## src/rtl/cskip_sub_serial_pkg.sv

```systemverilog
// Shared definitions for the digit-serial carry-skip subtractor.
//   state_t     : FSM state encoding (IDLE / RUN / DONE, 2 bits)
//   DIGIT_DEF   : default digit (carry-skip cell) width
//   num_digits(): number of digit slices needed to cover a word
package cskip_pkg;

  typedef enum logic [1:0] {
    IDLE = 2'd0,
    RUN  = 2'd1,
    DONE = 2'd2
  } state_t;

  localparam int DIGIT_DEF = 4;

  function automatic int num_digits(input int width, input int digit);
    return (width + digit - 1) / digit;
  endfunction

endpackage

```

## src/rtl/cskip_sub_serial_digit.sv

```systemverilog
// Carry-skip digit cell: DIGIT-bit ripple adder whose carry-out bypasses the
// ripple chain when every lane propagates.
//   sum  : out DIGIT  a + b + cin (low DIGIT bits)
//   cout : out 1      carry out of the cell
//   a, b : in  DIGIT  addends
//   cin  : in  1      carry in
module cskip_digit #(
  parameter int DIGIT = 4
) (
  output logic [DIGIT-1:0] sum,
  output logic             cout,
  input  logic [DIGIT-1:0] a,
  input  logic [DIGIT-1:0] b,
  input  logic             cin
);

  logic [DIGIT-1:0] p;
  logic             rc;

  assign p = a ^ b;

  always_comb begin
    sum = '0;
    rc  = cin;
    for (int i = 0; i < DIGIT; i++) begin
      sum[i] = p[i] ^ rc;
      rc     = (a[i] & b[i]) | (p[i] & rc);
    end
  end

  // Group propagate: if all lanes propagate, cin passes straight through.
  assign cout = (&p) ? cin : rc;

endmodule

```

## src/rtl/cskip_sub_serial.sv

```systemverilog
// Digit-serial subtractor: o_diff = i_minuend - i_subtrahend mod 2^WIDTH and an
// unsigned borrow flag. One DIGIT-wide slice per clock, LSB slice first, via
// a single carry-skip cell computing A + ~B + 1.
//   i_clk, i_rst        : clock, synchronous active-high reset
//   i_valid / o_ready   : operand handshake (o_ready high only in IDLE)
//   i_minuend           : A
//   i_subtrahend        : B
//   o_valid / i_ready   : result handshake (o_valid high only in DONE)
//   o_diff              : A - B mod 2^WIDTH
//   o_borrow            : 1 iff A < B (unsigned)
module cskip_sub_serial
  import cskip_pkg::*;
#(
  parameter int WIDTH = 43,
  parameter int DIGIT = DIGIT_DEF
) (
  input  logic             i_clk,
  input  logic             i_rst,
  input  logic             i_valid,
  output logic             o_ready,
  input  logic [WIDTH-1:0] i_minuend,
  input  logic [WIDTH-1:0] i_subtrahend,
  output logic             o_valid,
  input  logic             i_ready,
  output logic [WIDTH-1:0] o_diff,
  output logic             o_borrow
);

  localparam int ND   = num_digits(WIDTH, DIGIT);
  localparam int PW   = ND * DIGIT;             // operand width padded to whole slices
  localparam int IW   = (ND > 1) ? $clog2(ND) : 1;
  localparam int REM  = WIDTH % DIGIT;
  localparam int TOPB = (REM == 0) ? 0 : REM;   // first padded lane of the top slice
  localparam logic [IW-1:0] LAST = IW'(ND - 1);

  state_t           state;
  logic [IW-1:0]    idx;
  logic             carry;
  logic [PW-1:0]    a_q, bn_q;
  logic [WIDTH-1:0] diff_q;
  logic             borrow_q, valid_q, ready_q;

  logic [WIDTH-1:0] sub_n;
  logic [DIGIT-1:0] a_sl, b_sl, sum;
  logic             cout, cout_top;

  assign sub_n = ~i_subtrahend;

  // Padded lanes hold 0 in both operands (zero-extended at accept).
  assign a_sl = a_q[int'(idx) * DIGIT +: DIGIT];
  assign b_sl = bn_q[int'(idx) * DIGIT +: DIGIT];

  cskip_digit #(.DIGIT(DIGIT)) u_digit (
    .sum  (sum),
    .cout (cout),
    .a    (a_sl),
    .b    (b_sl),
    .cin  (carry)
  );

  // With a partial top slice the carry out of bit WIDTH-1 lands in the first
  // padded lane, whose operand bits are 0, so its sum bit is that carry.
  assign cout_top = (REM != 0 && idx == LAST) ? sum[TOPB] : cout;

  always_ff @(posedge i_clk) begin
    if (i_rst) begin
      state    <= IDLE;
      idx      <= '0;
      carry    <= 1'b0;
      a_q      <= '0;
      bn_q     <= '0;
      diff_q   <= '0;
      borrow_q <= 1'b0;
      valid_q  <= 1'b0;
      ready_q  <= 1'b1;
    end else begin
      case (state)
        IDLE: if (i_valid) begin
          a_q     <= PW'(i_minuend);
          bn_q    <= PW'(sub_n);
          carry   <= 1'b1;
          idx     <= '0;
          diff_q  <= '0;
          ready_q <= 1'b0;
          state   <= RUN;
        end
        RUN: begin
          // Bit-wise write so padded lanes of the top slice never reach diff.
          for (int i = 0; i < DIGIT; i++)
            if (int'(idx) * DIGIT + i < WIDTH)
              diff_q[int'(idx) * DIGIT + i] <= sum[i];
          carry <= cout_top;
          idx   <= idx + 1'b1;
          if (idx == LAST) begin
            borrow_q <= ~cout_top;
            valid_q  <= 1'b1;
            state    <= DONE;
          end
        end
        DONE: if (i_ready) begin
          valid_q <= 1'b0;
          ready_q <= 1'b1;
          state   <= IDLE;
        end
        default: state <= IDLE;
      endcase
    end
  end

  assign o_ready  = ready_q;
  assign o_valid  = valid_q;
  assign o_diff   = diff_q;
  assign o_borrow = borrow_q;

endmodule
```

## config.mk

```make
export PLATFORM = ihp-sg13g2
export DESIGN_NAME = cskip_sub_serial
export DESIGN_NICKNAME = d
export VERILOG_FILES = /design/src/rtl/cskip_sub_serial_pkg.sv /design/src/rtl/cskip_sub_serial_digit.sv /design/src/rtl/cskip_sub_serial.sv
export SDC_FILE = /design/constraint.sdc
export NUM_CORES = 1
export LEC_CHECK = 0
export ABC_AREA = 1
export BUFFER_PORTS_ARGS = -buffer_cell sg13g2_buf_2
export CORE_MARGIN = 22
export CORE_UTILIZATION = 40
export CTS_CLUSTER_SIZE = 5
export DETAILED_ROUTE_END_ITERATION = 12
export PLACE_DENSITY = 0.71
export SETUP_SLACK_MARGIN = 0.5
export SLEW_MARGIN = 20
export SYNTH_ARGS = -nofsm -noshare
export SYNTH_HDL_FRONTEND = slang
export SYNTH_SLANG_ARGS = --single-unit
```

## constraint.sdc

```tcl
create_clock -name i_clk -period 2 [get_ports i_clk]
set_clock_uncertainty 0.1 [all_clocks]
set_input_delay 0.2 -clock i_clk [delete_from_list [all_inputs] [get_ports i_clk]]
set_output_delay 0.2 -clock i_clk [all_outputs]
set_load 0.01 [all_outputs]
```

## ihp-sg13g2_excerpts/config.mk

```make
# From ihp-sg13g2/config.mk (excerpt)
# A value set with ?= is a default, which the design's own settings replace.
export DONT_USE_CELLS += \
sg13g2_lgcp_1 \
sg13g2_sighold \
sg13g2_slgcp_1 \
sg13g2_dfrbp_2
export IO_PLACER_V ?= Metal2
export IO_PLACER_H ?= Metal3
export MIN_ROUTING_LAYER    ?= Metal2
export MAX_ROUTING_LAYER    ?= Metal5
```

## ihp-sg13g2_excerpts/tech.lef

```lef
# From ihp-sg13g2/lef/sg13g2_tech.lef (excerpt)
LAYER Metal2
  TYPE ROUTING ;
  DIRECTION VERTICAL ;
  PITCH 0.48 ;
  WIDTH 0.20 ;
END Metal2
LAYER Metal3
  TYPE ROUTING ;
  DIRECTION HORIZONTAL ;
  PITCH 0.42 ;
  WIDTH 0.20 ;
END Metal3
LAYER Metal4
  TYPE ROUTING ;
  DIRECTION VERTICAL ;
  PITCH 0.48 ;
  WIDTH 0.20 ;
END Metal4
LAYER Metal5
  TYPE ROUTING ;
  DIRECTION HORIZONTAL ;
  PITCH 0.42 ;
  WIDTH 0.20 ;
END Metal5
# From ihp-sg13g2/lef/sg13g2_stdcell.lef (excerpt)
SITE CoreSite
  CLASS CORE ;
  SIZE 0.48 BY 3.78 ;
END CoreSite
```

## ihp-sg13g2_excerpts/setRC.tcl

```tcl
# From ihp-sg13g2/setRC.tcl (excerpt)
# kohm/um and pF/um, for estimates until the routed wires are extracted.
set_layer_rc -layer Metal2 -resistance 2.53519E-03 -capacitance 1.69121E-04
set_layer_rc -layer Metal3 -resistance 1.54329E-03 -capacitance 1.82832E-04
set_layer_rc -layer Metal4 -resistance 6.31424E-04 -capacitance 1.66454E-04
set_layer_rc -layer Metal5 -resistance 6.84051E-04 -capacitance 8.57431E-05
set_wire_rc -signal -resistance 2.07259E-03 -capacitance 1.73072E-04
set_wire_rc -clock -resistance 2.48603E-03 -capacitance 1.44812E-04
```

## ihp-sg13g2_excerpts/cells.lib

```liberty
/* Parts of the Liberty data used for synthesis and timing (excerpt, values as in the source). It
   holds, for a selection of cell families, the type with the most total area after synthesis of the
   first run. Some cells of the worst setup path after synthesis of the first run are included. Some
   of that path's arcs have their delay table, with only the index points near the path's slews and
   loads. Where several tables fit an arc's edges, the slowest sets its delay; tables that set no
   delay on this path are left out. Other cells, attributes and tables are omitted. */
/* ihp-sg13g2/lib/sg13g2_stdcell_typ_1p20V_25C.lib */
library (sg13g2_stdcell_typ_1p20V_25C) {
  delay_model : table_lookup;
  capacitive_load_unit (1,pf);
  leakage_power_unit : "1pW";
  time_unit : "1ns";
  voltage_unit : "1V";
  nom_temperature : 25;
  nom_voltage : 1.2;
  operating_conditions (sg13g2_stdcell_typ_1p20V_25C) {
    process : 1;
    temperature : 25;
    voltage : 1.2;
  }
  lu_table_template (TIMING_DELAY_7x7ds1) {
    variable_1 : input_net_transition;
    variable_2 : total_output_net_capacitance;
  }
  cell (sg13g2_a21oi_1) {
    area : 9.072;
    cell_leakage_power : 114.477;
    pin (Y) {
      direction : "output";
      function : "!((A1*A2)+B1)";
    }
    pin (A1) {
      direction : "input";
      capacitance : 0.00301392;
    }
    pin (A2) {
      direction : "input";
      capacitance : 0.00304949;
    }
    pin (B1) {
      direction : "input";
      capacitance : 0.00287829;
    }
  }
  cell (sg13g2_a22oi_1) {
    area : 10.8486;
    pin (Y) {
      direction : "output";
      function : "!((A1*A2)+(B1*B2))";
      timing () {
        related_pin : "A1";
        timing_sense : negative_unate;
        timing_type : combinational;
        when : "(A2 * B1)";
        cell_rise (TIMING_DELAY_7x7ds1) {
          index_1 ("0.0186, 0.0966");
          index_2 ("0.001, 0.0234");
          values ( \
            "0.0540753, 0.18555", \
            "0.082028, 0.218856" \
          );
        }
      }
    }
    pin (A1) {
      direction : "input";
      capacitance : 0.00310361;
    }
    pin (A2) {
      direction : "input";
      capacitance : 0.00309569;
    }
    pin (B1) {
      direction : "input";
      capacitance : 0.00303787;
    }
    pin (B2) {
      direction : "input";
      capacitance : 0.00301539;
    }
  }
  cell (sg13g2_dfrbpq_1) {
    area : 48.9888;
    cell_leakage_power : 510.516;
    pin (Q) {
      direction : "output";
      function : "IQ";
      timing () {
        related_pin : "CLK";
        timing_sense : non_unate;
        timing_type : rising_edge;
        cell_rise (TIMING_DELAY_7x7ds1) {
          index_1 ("0.0186, 0.0966");
          index_2 ("0.001, 0.0234, 0.039");
          values ( \
            "0.156312, 0.221556, 0.264872", \
            "0.193883, 0.259702, 0.303134" \
          );
        }
      }
    }
    pin (CLK) {
      direction : "input";
      capacitance : 0.00276968;
    }
    pin (D) {
      direction : "input";
      capacitance : 0.00141962;
    }
    pin (RESET_B) {
      direction : "input";
      capacitance : 0.00508666;
    }
    ff (IQ,IQN) {
      clear : "RESET_B'";
      clocked_on : "CLK";
      next_state : "D";
    }
  }
  cell (sg13g2_nand2_1) {
    area : 7.2576;
    cell_leakage_power : 81.2456;
    pin (Y) {
      direction : "output";
      function : "!(A*B)";
    }
    pin (A) {
      direction : "input";
      capacitance : 0.00288593;
    }
    pin (B) {
      direction : "input";
      capacitance : 0.00297812;
    }
  }
  cell (sg13g2_nor3_1) {
    area : 9.072;
    pin (Y) {
      direction : "output";
      function : "!(A+B+C)";
      timing () {
        related_pin : "B";
        timing_sense : negative_unate;
        timing_type : combinational;
        cell_rise (TIMING_DELAY_7x7ds1) {
          index_1 ("0.0186, 0.0966");
          index_2 ("0.001, 0.0234, 0.039");
          values ( \
            "0.0713288, 0.270165, 0.406929", \
            "0.0964829, 0.298894, 0.436026" \
          );
        }
      }
    }
    pin (A) {
      direction : "input";
      capacitance : 0.00301098;
    }
    pin (B) {
      direction : "input";
      capacitance : 0.00302226;
    }
    pin (C) {
      direction : "input";
      capacitance : 0.00289876;
    }
  }
  cell (sg13g2_xor2_1) {
    area : 14.5152;
    pin (X) {
      direction : "output";
      function : "(A^B)";
      timing () {
        related_pin : "A";
        timing_sense : positive_unate;
        timing_type : combinational;
        when : "!B";
        cell_rise (TIMING_DELAY_7x7ds1) {
          index_1 ("0.0966, 0.174");
          index_2 ("0.001, 0.0234");
          values ( \
            "0.108702, 0.241829", \
            "0.133612, 0.266107" \
          );
        }
      }
    }
    pin (A) {
      direction : "input";
      capacitance : 0.00574527;
    }
    pin (B) {
      direction : "input";
      capacitance : 0.00513561;
    }
  }
}
```

== Word-level counts from Yosys, hierarchy flattened ==
Cells that the tools add are included.

* Add/subtract/negate cells: 4
* Magnitude comparators: 12
* Equality and inequality tests: 6
* Shift-type cells: 2
* Mux-type cells: 40
* Bitwise gates (word level): 19
* Reductions and logical operators: 15

{| class="wikitable"
|+ Operators with widths
! kind !! count
|-
| $mux W43 || 11
|-
| $bwmux W43 || 4
|-
| $lt A32 B7 Y1 const B || 3
|-
| $shiftx A44 B7 Y4 || 2
|-
| $pmux W43 S2 || 1
|-
| $not A43 Y43 || 1
|-
| $ge A7 B1 Y1 const B || 3
|-
| $lt A7 B7 Y1 const B || 3
|-
| $demux W1 S6 || 3
|-
| $add A6 B2 Y7 const B || 2
|-
| $mux W1 || 11
|-
| $reduce_and A3 Y1 || 3
|-
| $and A1 B1 Y1 || 8
|-
| $pmux W4 S2 || 1
|-
| $add A6 B1 Y7 const B || 1
|-
| $lt A6 B7 Y1 const B || 1
|-
| $ge A6 B1 Y1 const B || 1
|-
| $lt A6 B6 Y1 const B || 1
|-
| $mux W2 || 3
|-
| $ne A2 B2 Y1 const B || 3
|-
| $pmux W1 S2 || 3
|-
| $pmux W2 S3 || 1
|-
| $reduce_and A2 Y1 || 3
|-
| $reduce_bool A2 Y1 || 3
|-
| 13 further kinds || 22
|}

* Register bits after elaboration: 139
* Output and inout port bits: 46
* Logic and storage cells: 107

== Depth between registers and ports, before layout ==
Gate-level depths: netlist of the first run.

* Word-level depth: 19
* Gate-level depth with buffers: 19
* Gate-level depth less buffers: 18

== By module ==
Synthesis of the first run repeated with hierarchy kept, for this count alone.

* Cell total of the unflattened synthesis: 821
* Area total of the unflattened synthesis: 12523.0 um^2

{| class="wikitable"
|+ Modules (own cells, without submodules)
! module !! times used !! cells each !! area each (um^2)
|-
| cskip_sub_serial || 1 || 797 || 12283.5
|-
| cskip_digit || 1 || 24 || 239.5
|}

== Least setup slack after synthesis of the first run ==
No wires, ideal clock.

* Kind: register to register
* Start point: register idx[0]
* End point: register diff_q[35] (netlist: o_diff[35])
* Setup time: 0.125 ns
* Data arrival time: 1.439 ns
* Path slack: 0.336 ns
* Cell stages (with the launch flop): 15
* Path buffers: 4
* Cell sequence: dfrbpq_1 > buf_16 > nor2_2 > buf_8 > buf_8 > a22oi_1 > a21oi_1 > nor3_1 > xor2_1 > inv_1 > nand3_1 > and2_2 > buf_8 > nand2_2 > a21oi_2

* Longest elaborated chain between the ends: 18
* Elaborated cells between the ends (all ways): 53

{| class="wikitable"
|+ Ends and longest elaborated chain
! item !! line !! text
|-
| start: declaration || cskip_sub_serial.sv:37 || <nowiki>logic [IW-1:0] idx;</nowiki>
|-
| start signal: assignment || cskip_sub_serial.sv:93 || <nowiki>idx <= idx + 1'b1;</nowiki>
|-
| parallel branches: the longest is 16 deep, another holds $add A6 B1 Y7 || - ||
|-
| $mux W43 (*) || cskip_sub_serial.sv:90 || <nowiki>if (int'(idx) * DIGIT + i < WIDTH)</nowiki>
|-
| $pmux W43 S2 (*) || cskip_sub_serial.sv:77 || <nowiki>case (state)</nowiki>
|-
| end signal: indexed assignment || cskip_sub_serial.sv:91 || <nowiki>diff_q[int'(idx) * DIGIT + i] <= sum[i];</nowiki>
|-
| end: declaration || cskip_sub_serial.sv:40 || <nowiki>logic [WIDTH-1:0] diff_q;</nowiki>
|}

Mark *: on every way between the ends. The select of a mux whose other input is x is not followed.
A chain may end at the register's enable or synchronous reset.

== Worst setup path in the final report of the first run ==
Same ends and word-level chain as after synthesis.

== The excerpt's cells in the synthesized netlist of the first run ==
{| class="wikitable"
|+ Cells by type
! library cell !! count !! total area (um^2)
|-
| dfrbpq_1 || 139 || 6809.4
|-
| a21oi_1 || 128 || 1161.2
|-
| nand2_1 || 121 || 878.2
|-
| a22oi_1 || 32 || 347.2
|-
| nor3_1 || 5 || 45.4
|-
| xor2_1 || 3 || 43.5
|-
| types not in the excerpt (21) || 318 || 2874.0
|-
| total || 746 || 12158.9
|}

== Slew, load and delay along the worst setup path after synthesis of the first run ==
No wires, ideal clock.

* Kind: register to register
* Clock arrival at the launching flip-flop: 0.0000 ns

{| class="wikitable"
|+ Arcs
! library cell !! pins !! edge in and out !! slew at the input (ns) !! load capacitance (pF) !! arc delay (ns) !! output arrival (ns)
|-
| dfrbpq_1 || CLK -> Q || rise -> rise || 0.0000 || 0.0231 || 0.2116 || 0.2116
|-
| buf_16 || A -> X || rise -> rise || 0.1020 || 0.0417 || 0.1035 || 0.3152
|-
| nor2_2 || A -> Y || rise -> fall || 0.0281 || 0.0311 || 0.0647 || 0.3799
|-
| buf_8 || A -> X || fall -> fall || 0.0590 || 0.0384 || 0.0956 || 0.4755
|-
| buf_8 || A -> X || fall -> fall || 0.0311 || 0.0309 || 0.0795 || 0.5550
|-
| a22oi_1 || A1 -> Y || fall -> rise || 0.0275 || 0.0031 || 0.0696 || 0.6246
|-
| a21oi_1 || A2 -> Y || rise -> fall || 0.0678 || 0.0030 || 0.0710 || 0.6956
|-
| nor3_1 || B -> Y || fall -> rise || 0.0468 || 0.0088 || 0.1504 || 0.8459
|-
| xor2_1 || A -> X || rise -> rise || 0.1506 || 0.0120 || 0.1910 || 1.0370
|-
| inv_1 || A -> Y || rise -> fall || 0.1340 || 0.0029 || 0.0523 || 1.0892
|-
| nand3_1 || C -> Y || fall -> rise || 0.0360 || 0.0057 || 0.0524 || 1.1416
|-
| and2_2 || B -> X || rise -> rise || 0.0487 || 0.0087 || 0.1125 || 1.2541
|-
| buf_8 || A -> X || rise -> rise || 0.0373 || 0.0568 || 0.0869 || 1.3410
|-
| nand2_2 || A -> Y || rise -> fall || 0.0421 || 0.0059 || 0.0454 || 1.3864
|-
| a21oi_2 || A1 -> Y || fall -> rise || 0.0472 || 0.0014 || 0.0529 || 1.4394
|}

* Data arrival time: 1.4394 ns
* Data required time: 1.7751 ns
* Path slack: 0.3357 ns

==> results of run 1 <==
==> metal layers <==
layer	share of wire [%]	vias up	wire length, um	global-route usage (%)
Metal2	53	2940	16700	21.9
Metal5	0.12	-	36	0
Metal4	4.5	5	1410	0.520
Metal3	42	221	13000	13.1
Metal1	-	3468	-	-
==> placed cells by master (no fill, tap or decap) <==
cell type,n
buf_16,16
tiehi,139
inv_2,6
a21oi_2,26
inv_4,2
o21ai_1,95
nor3_1,2
inv_8,1
nor2_2,12
nor3_2,3
nand3_1,15
nand2_1,102
xor2_1,3
and2_2,1
nand2_2,39
dfrbpq_2,2
dlygate4sd3_1,88
nand4_1,1
buf_4,3
buf_1,92
nor2b_2,1
and3_1,1
a22oi_1,32
a21o_1,4
inv_1,66
dfrbpq_1,137
buf_8,48
nor2_1,39
xnor2_1,3
nor2b_1,4
a21oi_1,112
buf_2,149
==> through the flow <==
stage               setup WS [ns]  area [um2]
global route               0.0531       18200
CTS                         0.214       18000
detailed placement         0.0508       14600
finish                      0.181       18200
floorplan                   0.372       13200
global placement           0.0976       14600
==> tightest hold or removal path, stage by stage <==
cell and delay [ns]:
buf_2 0.06, o21ai_1 0.14, a22oi_1 0.09, nor3_1 0.05
==> cells in the mapped netlist (all sizes together) <==
cell type,count,area (um2)
nand3,15,136
xor2,3,43.5
nand4,1,10.9
nor2b,5,45.4
nor3,5,45.4
tiehi,1,7.26
nor2,51,388
a21o,4,50.8
and2,1,10.9
a21oi,138,1310
a22oi,32,347
nand2,141,1100
buf,47,577
dfrbpq,139,6810
o21ai,95,862
and3,1,12.7
xnor2,3,43.5
inv,64,367
==> power groups by stage <==
stage          logic (mW)  clock network (mW)  registers [mW]
6_report            0.848                3.40            4.02
5_1_grt             0.923                3.56            4.02
3_3_place_gp        0.551                   0            4.04
2_1_floorplan       0.390                   0            4.02
3_5_place_dp        0.563                   0            4.04
4_1_cts             0.776                3.42            4.02
==> state kept, by name, summed over array words and instances, names as in the netlist, 2 cells and up <==
name / count
a_q: 43
o_diff: 43
idx: 4
state: 2
bn_q: 43
==> final cells by class <==
cell class                 instances  area [um2]
sequential                       139        6810
multi-input combinational        495        4610
clock buffer                      49        1500
tie                              139        1010
fill                            1506       11400
inverter                          64         383
clock inverter                    11        59.9
timing repair buffer             347        3850
==> cells by family (layout without fill, tap and decap cells) <==
group | count (synthesis) | in the layout | share of synthesized area [%]
xor gates and xnor gates | 6 | 6 | 0.716
AOI/OAI and AO/OA | 269 | 269 | 21.1
other | 1 | 139 | 0.0597
buffers and inverters | 111 | 471 | 7.76
and+or+nand+nor | 220 | 220 | 14.4
DFF | 139 | 139 | 56.0
==> final timing paths <==
| path | end | start | depth (start not counted) |
|---|---|---|---|
| max | o_diff[35] | idx[0] | 17 |
| min reg2reg | a_q[20] | a_q[20] | 2 |
| min | idx[1] | i_valid | 4 |
| max reg2reg | o_diff[35] | idx[0] | 17 |
==> repair_timing <==
item,4_1_cts,5_1_grt
hold endpoints to repair,92,0
gates cloned,0,0
setup endpoints to repair,51,52
resized for setup,47,31
setup buffers,28,7
pin swaps,15,17
hold buffers,88,0
==> flow_metrics.tcl, run 1 <==
set metrics [dict create \
    placed_cells 1061 \
    crit_family "simple AND/OR/NAND/NOR gates" \
    synth-seq-cells 139 \
    core.rowCount 45 \
    cts.sinks 139 \
    dieArea_um2 47700 \
    antenna_found_initial 0 \
    drt-initial-drc-count 372 \
    end_kind "register" \
    final_cells 1244 \
    p_leak_nw 858 \
    grt_max_degree 17 \
    synth_cell_types 27 \
    num_antenna_cells 0 \
    drv_fanout 1 \
    final_core_util_pct 61.5 \
    port_buffers 135 \
    drv_slew 0 \
    relSlewSlack_pct 86.4 \
    swShare_pct 18.4 \
    hpwl_um 21800 \
    peakVddDrop_mv 7.37 \
    layout.nets 1325 \
    synth_area_per_cell_um2 16.3 \
    drt_wl_total_um 31100 \
    violations "max-fanout violations" \
    critPathBufInv 2 \
    critPathMaxFanout 7 \
    crit_required_ns 2.14 \
    core_um2 29600 \
    synthCells 746 \
    worstSetupStartpointType "register" \
    area_delta_synth_final_pct 49.9 \
    arrival_ns 1.96 \
    seq_area_frac_synth_pct 56.0 \
    path_common_cell "nand2_2" \
    grt_pass1_vias 6753 \
    critical_path.slowest_cell "dfrbpq_2" \
    outcome "complete, but fails checks" \
    crit_chain "buf_2, nand2_2, nor2b_1, a21oi_1, nand2_1, nand2_1, nand2_1, nand2_1, o21ai_1, nand2_2, nand2_2, nand2_2, nand3_1, and2_2, buf_8, nand2_2, a21oi_2" \
    r2r_slack_ns 0.18 \
    synthesis.area_um2 12200 \
    drive_above_1_share_pct 24.8 \
    gp_congestion 0.561 \
    cts_buffer_depth 3 \
    tap-cell-count 0 \
    initial_core_util_pct 41.0 \
    gr-total-overflow 0 \
    fmax_mhz 550 \
    ys_warn_count 1 \
    grt_pass1_wl_um 46900 \
    grt.total_usage_pct 8.64 \
    die_w_um 218 \
    min_period_ns 1.82 \
    clk_pin_slew_worst_paths_ns 0.03 \
    cts_max_level 5 \
    power_frac_seq_pct 48.6 \
    numCtsBuffers 49 \
    post-route-period-util_pct 90.9 \
    min_path_type "in2reg" \
    design.portCount 136 \
    clk_latency_ns 0.37 \
    tightest_slew_ns 0.340 \
    max_stage_delay_ns 0.22 \
    power.switching_mw 1.52 \
    ctsRootBufferMaster "buf_8" \
    setup_violations 0 \
    die_h_um 218 \
    final_hold_viol_count 0 \
    setup_tns_ns 0 \
    num_vias 6634 \
    drc 0 \
    comb_power_share_pct 10.3 \
    wl_per_cell_um 25.0 \
    cts_tree "done" \
    p_total_mw 8.26 \
    fin_hold_ws_ns 0.109 \
    ant_nets 0 \
    power_density_nw_per_um2 453 \
    viasPerCell 5.33 \
    p_int_mw 6.75 \
    drtPass1Iterations 4 \
    clock_power_share_pct 41.1 \
    crit_type "reg2reg" \
    maxCapViolCount 0 \
    rsz0062_at_grt "true" \
]
Power figures use the tool's default switching activity.
==> run 2, diff against run 1 <==
--- a/config.mk
+++ b/config.mk
@@ -6,12 +6,12 @@
 export NUM_CORES = 1
 export LEC_CHECK = 0
 export ABC_AREA = 1
-export BUFFER_PORTS_ARGS = -buffer_cell sg13g2_buf_2
 export CORE_MARGIN = 22
 export CORE_UTILIZATION = 40
 export CTS_CLUSTER_SIZE = 5
 export DETAILED_ROUTE_END_ITERATION = 12
-export PLACE_DENSITY = 0.71
+export DONT_BUFFER_PORTS = 1
+export PLACE_DENSITY_LB_ADDON = 0.1
 export SETUP_SLACK_MARGIN = 0.5
 export SLEW_MARGIN = 20
 export SYNTH_ARGS = -nofsm -noshare
==> constraint.sdc (replaced) <==
create_clock -name i_clk -period 1.6 [get_ports i_clk]
set_clock_uncertainty 0.1 [all_clocks]
set_input_delay 0.16 -clock i_clk [delete_from_list [all_inputs] [get_ports i_clk]]
set_output_delay 0.16 -clock i_clk [all_outputs]
set_load 0.01 [all_outputs]
==> run 2 against run 1 <==
Effect of this change:
- the flow finishes with violations (negative hold slack, max-fanout violations, negative setup slack)
- hold slack lost 0.36 ns
- power up 27%
- combinational power grew 42%
- die area unchanged
- sequential power grew 25%
- worst setup slack lost 0.43 ns
- via count is 7.4% lower
- critical path depth is 3 lower
- critical path type unchanged
- largest cell class unchanged
- highest routed layer is now Metal4
==> flow_metrics.tcl, run 2 (synthesis results as in run 1) <==
set metrics [dict create \
    p_total_mw 10.5 \
    core_um2 29600 \
    fin_hold_ws_ns -0.256 \
    num_vias 6140 \
    crit_required_ns 1.75 \
    power_frac_seq_pct 47.9 \
    clk_pin_slew_worst_paths_ns 0.03 \
    ff2ff_path_depth 14 \
    fill_cells 1464 \
    drv_fanout 1 \
    post-route-period-util_pct 116 \
    p_leak_nw 870 \
    tightest_slew_ns 0.351 \
    final_core_util_pct 62.2 \
    crit_path_start "idx[1]" \
    drt_wl_total_um 30300 \
    grt_max_degree 50 \
    max_stage_delay_ns 0.23 \
    clock_power_share_pct 40.7 \
    gr-total-overflow 0 \
    clk_latency_ns 0.38 \
    num_antenna_cells 0 \
    cts_buffer_depth 3 \
    pre_cts_ws_ns -0.275 \
    postPlaceCellArea_um2 13700 \
    layout.nets 1224 \
    drc 0 \
    critical_path.slowest_cell "dfrbpq_2" \
    initial_core_util_pct 41.0 \
    crit_chain "nor2_2, buf_8, buf_2, a22oi_1, a21o_1, nand3_1, buf_4, xor2_1, nand2_2, nand3_1, and2_2, buf_1, nand2_2, a21oi_2" \
    crit_end "o_diff[7]" \
    drive_above_1_share_pct 19.9 \
    critPathMaxFanout 7 \
    final.setup.worst_slack_ns -0.248 \
    die_w_um 218 \
    cts_tree "done" \
    cts_max_level 5 \
    swShare_pct 18.4 \
    rsz0062_at_grt "true" \
    gp_congestion 0.550 \
    comb_power_share_pct 11.4 \
    min_period_ns 1.85 \
    end_kind "register" \
    peakVddDrop_mv 14.4 \
    drv_slew 0 \
    crit_type "reg2reg" \
    grt_pass1_wl_um 45700 \
    core.rowCount 45 \
    arrival_ns 2.00 \
    die_h_um 218 \
    area_delta_synth_final_pct 51.5 \
    tap-cell-count 0 \
    drt-initial-drc-count 281 \
    final_common_cell "tiehi" \
    wl_per_cell_um 26.5 \
    min_path_type "in2reg" \
    dieArea_um2 47700 \
    final_hold_viol_count 49 \
    fin_area_um2 18400 \
    ant_nets 0 \
    power.switching_mw 1.93 \
    outcome "complete, but fails checks" \
    power_density_nw_per_um2 570 \
    drtPass1Iterations 4 \
    violations "negative hold slack, max-fanout violations, negative setup slack" \
    r2r_start "idx[1]" \
    numCtsBuffers 49 \
    maxCapViolCount 0 \
    setup_violations 45 \
    viasPerCell 5.37 \
    cts.sinks 139 \
    worstSetupStartpointType "register" \
    hpwl_um 22300 \
    grt.total_usage_pct 8.45 \
    fmax_mhz 541 \
    port_buffers 0 \
    relSlewSlack_pct 86.0 \
    ctsRootBufferMaster "buf_8" \
    design.portCount 136 \
    antenna_found_initial 0 \
    grt_pass1_vias 6553 \
    p_int_mw 8.56 \
    final_cell_mix "139 x tiehi, 133 x dfrbpq_1, 121 x a21oi_1" \
    r2r-end "o_diff[7]" \
    r2r_slack_ns -0.25 \
    cts_hold_buf 89 \
]
run 2: layer usage:
layer	track usage [%]	up-vias	wire [um]
Metal4	0.111	0	630
Metal2	21.7	2779	17000
Metal1	-	3267	-
Metal5	0	-	0
Metal3	13.0	94	12600
run 2: cell type report:
class                   instances  area [um2]  area share, %
flip-flops and latches        139        6820           37.0
repair buffers                246        4020           21.8
clock buffers                  49        1500           8.16
clock inverters                11        59.9          0.325
multi-input cells             495        4600           25.0
inverters                      64         408           2.22
tie cells                     139        1010           5.48
run 2: how the worst min path moves through the flow:
stage	start	to	slack (ns)	depth (start not counted)
after floorplan	i_subtrahend[30]	bn_q[30]	0.13	1
after global placement	i_subtrahend[2]	bn_q[2]	0.13	1
after detailed placement	i_subtrahend[11]	bn_q[11]	0.13	1
after CTS	i_rst	o_diff[38]	-0.26	1
after global routing	i_rst	state[0]	-0.26	1
final	i_rst	state[0]	-0.26	1
run 2: repair_timing:
item                                    in CTS  in global routing
endpoints found under the hold margin      136                 49
setup buffers                               29                 11
pin swaps                                   44                 27
resized for setup                          106                 74
gates cloned                                 0                  0
endpoints found under the setup margin     134                128
run 2: power by group through the flow:
stage               registers [mW]  logic (mW)  clock network (mW)
floorplan                     5.02       0.523                   0
global placement              5.05       0.709                   0
detailed placement            5.05       0.719                   0
CTS                           5.02        1.03                4.31
global route                  5.03        1.29                4.51
finish                        5.02        1.20                4.27
run 2: through the flow:
stage,TNS [ns],cells
6_report,-7.36,1143
4_1_cts,-4.56,1132
5_1_grt,-11.26,1143
2_1_floorplan,-0.251,884
3_5_place_dp,-8.33,954
3_3_place_gp,-8.20,954
run 2: worst max-delay path, delay by kind of cell (launching register included):
family          cells  cell delay, ns
compound gates      3            0.31
xor+xnor            1            0.16
buf+inv             4            0.40
flops               1            0.23
simple gates        6            0.54
==> run 3, diff against run 2 <==
--- a/config.mk
+++ b/config.mk
@@ -6,8 +6,10 @@
 export NUM_CORES = 1
 export LEC_CHECK = 0
 export ABC_AREA = 1
+export CELL_PAD_IN_SITES_DETAIL_PLACEMENT = 1
+export CELL_PAD_IN_SITES_GLOBAL_PLACEMENT = 1
 export CORE_MARGIN = 22
-export CORE_UTILIZATION = 40
+export CORE_UTILIZATION = 44
 export CTS_CLUSTER_SIZE = 5
 export DETAILED_ROUTE_END_ITERATION = 12
 export DONT_BUFFER_PORTS = 1
==> run 3 against run 2 <==
Effect of this change:
- the flow finishes with violations (max-fanout violations, negative setup slack)
- die area down 7.3%
- sequential share of layout area down 1.0 points
- power up 2.6%
- flip-flop and latch count unchanged
- utilization up 8.0 points
- final cell count up 0.87%
- first-iteration DRC count up 78%
- clock-buffer cell count up 1
==> flow_metrics.tcl, run 3 (synthesis results as in run 1) <==
set metrics [dict create \
    outcome "complete, but fails checks" \
    violations "max-fanout violations, negative setup slack" \
    gp_congestion 0.539 \
    min_period_ns 1.93 \
    crit_chain "inv_2, nor2_2, buf_8, buf_1, nand2_1, nand3_1, nand2_1, nand3_1, xor2_1, buf_1, xnor2_1, inv_2, buf_8, nand2_2, a21oi_1" \
    ant_nets 0 \
    cts_buffer_depth 3 \
    tightest_slew_ns 0.349 \
    antenna_found_initial 0 \
    design.portCount 136 \
    fin_hold_ws_ns 0.0128 \
    clk_latency_ns 0.37 \
    min_path_type "in2reg" \
    viasPerCell 6.10 \
    core.rowCount 43 \
    drive_above_1_share_pct 24.4 \
    port_buffers 0 \
    r2r_slack_ns -0.33 \
    final_hold_viol_count 0 \
    final.setup.worst_slack_ns -0.335 \
    arrival_ns 2.07 \
    fmax_mhz 517 \
    layout.nets 1233 \
    final_cell_mix "139 x tiehi, 133 x dfrbpq_1, 95 x o21ai_1, 95 x a21oi_1, 90 x dlygate4sd3_1" \
    die_w_um 210 \
    grt_pass1_wl_um 51700 \
    relSlewSlack_pct 86.1 \
    numCtsBuffers 49 \
    ctsRootBufferMaster "buf_8" \
    max_stage_delay_ns 0.24 \
    drv_slew 0 \
    rsz0062_at_grt "true" \
    final_common_cell "tiehi" \
    post-route-period-util_pct 121 \
    crit_family "buffers and inverters" \
    hpwl_um 23400 \
    grt.total_usage_pct 10.3 \
    drt-initial-drc-count 500 \
    drtPass1Iterations 4 \
    peakVddDrop_mv 15.9 \
    power_density_nw_per_um2 568 \
    num_vias 7038 \
    tap-cell-count 0 \
    grt_max_degree 50 \
    drv_fanout 2 \
    num_antenna_cells 0 \
    critical_path.slowest_cell "dfrbpq_2" \
    worstSetupStartpointType "register" \
    maxCapViolCount 0 \
    die_h_um 210 \
    area_delta_synth_final_pct 55.8 \
    cts.sinks 139 \
    crit_required_ns 1.74 \
    setup_violations 45 \
    wl_per_cell_um 35.0 \
    drt_wl_total_um 40300 \
    core_um2 27000 \
    dieArea_um2 44200 \
    drc 0 \
    critPathBufInv 6 \
    cts_max_level 5 \
    p_leak_nw 554 \
    clk_pin_slew_worst_paths_ns 0.03 \
    fill_cells 1602 \
    setup_tns_ns -12.32 \
    crit_type "reg2reg" \
    critPathMaxFanout 8 \
    gr-total-overflow 0 \
    grt_pass1_vias 6870 \
    cts_tree "done" \
    end_kind "register" \
    initial_core_util_pct 45.0 \
]
[run 3: cell count changes in the layout (fill, tap and decap cells not counted), sizes merged]
cell and change:
buf +8, dlygate4sd2 +1, dlygate4sd3 +1
[run 3: worst paths after layout]
path / startpoint / end / depth (start not counted)
hold / removal: i_rst / bn_q[33] / 4
setup reg to reg: idx[0] / o_diff[2] / 15
setup / recovery: idx[0] / o_diff[2] / 15
hold reg to reg: a_q[28] / a_q[28] / 2
[run 3: layer usage]
layer | wire length [um] | share of wire, % | track usage, %
Metal5 | 49 | 0.12 | 0
Metal4 | 2340 | 5.8 | 0.130
Metal3 | 14600 | 36 | 14.1
Metal2 | 23400 | 58 | 28.6
[run 3: area by class of cell]
class                   count  area, um2  share of cell area, %
inverters                  64        415                   2.19
tie cells                 139       1010                   5.32
repair buffers            255       4350                   22.9
flip-flops and latches    139       6820                   36.0
multi-input cells         495       4790                   25.3
clock buffers              50       1510                   7.98
clock inverters            11       59.9                  0.316
[run 3: what timing repair did]
action / 4_1_cts / 5_1_grt
hold buffers: 90 / 2
cloned: 0 / 0
endpoints found under the hold margin: 136 / 47
pin swaps: 34 / 64
endpoints found under the setup margin: 133 / 120
gates resized for setup: 130 / 125
setup buffers: 26 / 17
[run 3: tightest hold or removal path: stages]
cell     delay [ns]
inv_1          0.07
buf_8          0.12
o21ai_1        0.05
a21oi_1        0.04
[run 3: report_power, final]
part           switching, mW  internal, mW  total, mW
Combinational          0.678         0.698       1.38
Clock                   1.36          2.99       4.35
Sequential            0.0943          4.94       5.03
[run 3: metrics by stage]
stage | power (mW) | worst slack, ns | cell area, um2 | cells | util (%)
after floorplan | 5.54 | -0.0279 | 13300 | 884 | -
after global placement | 5.72 | -0.170 | 13700 | 957 | 50.7
after detailed placement | 5.75 | -0.258 | 13700 | 957 | 50.7
after CTS | 10.4 | -0.186 | 17600 | 1134 | 65.2
after global routing | 11.0 | -0.460 | 19000 | 1153 | 70.2
final | 10.8 | -0.335 | 19000 | 1153 | 70.2
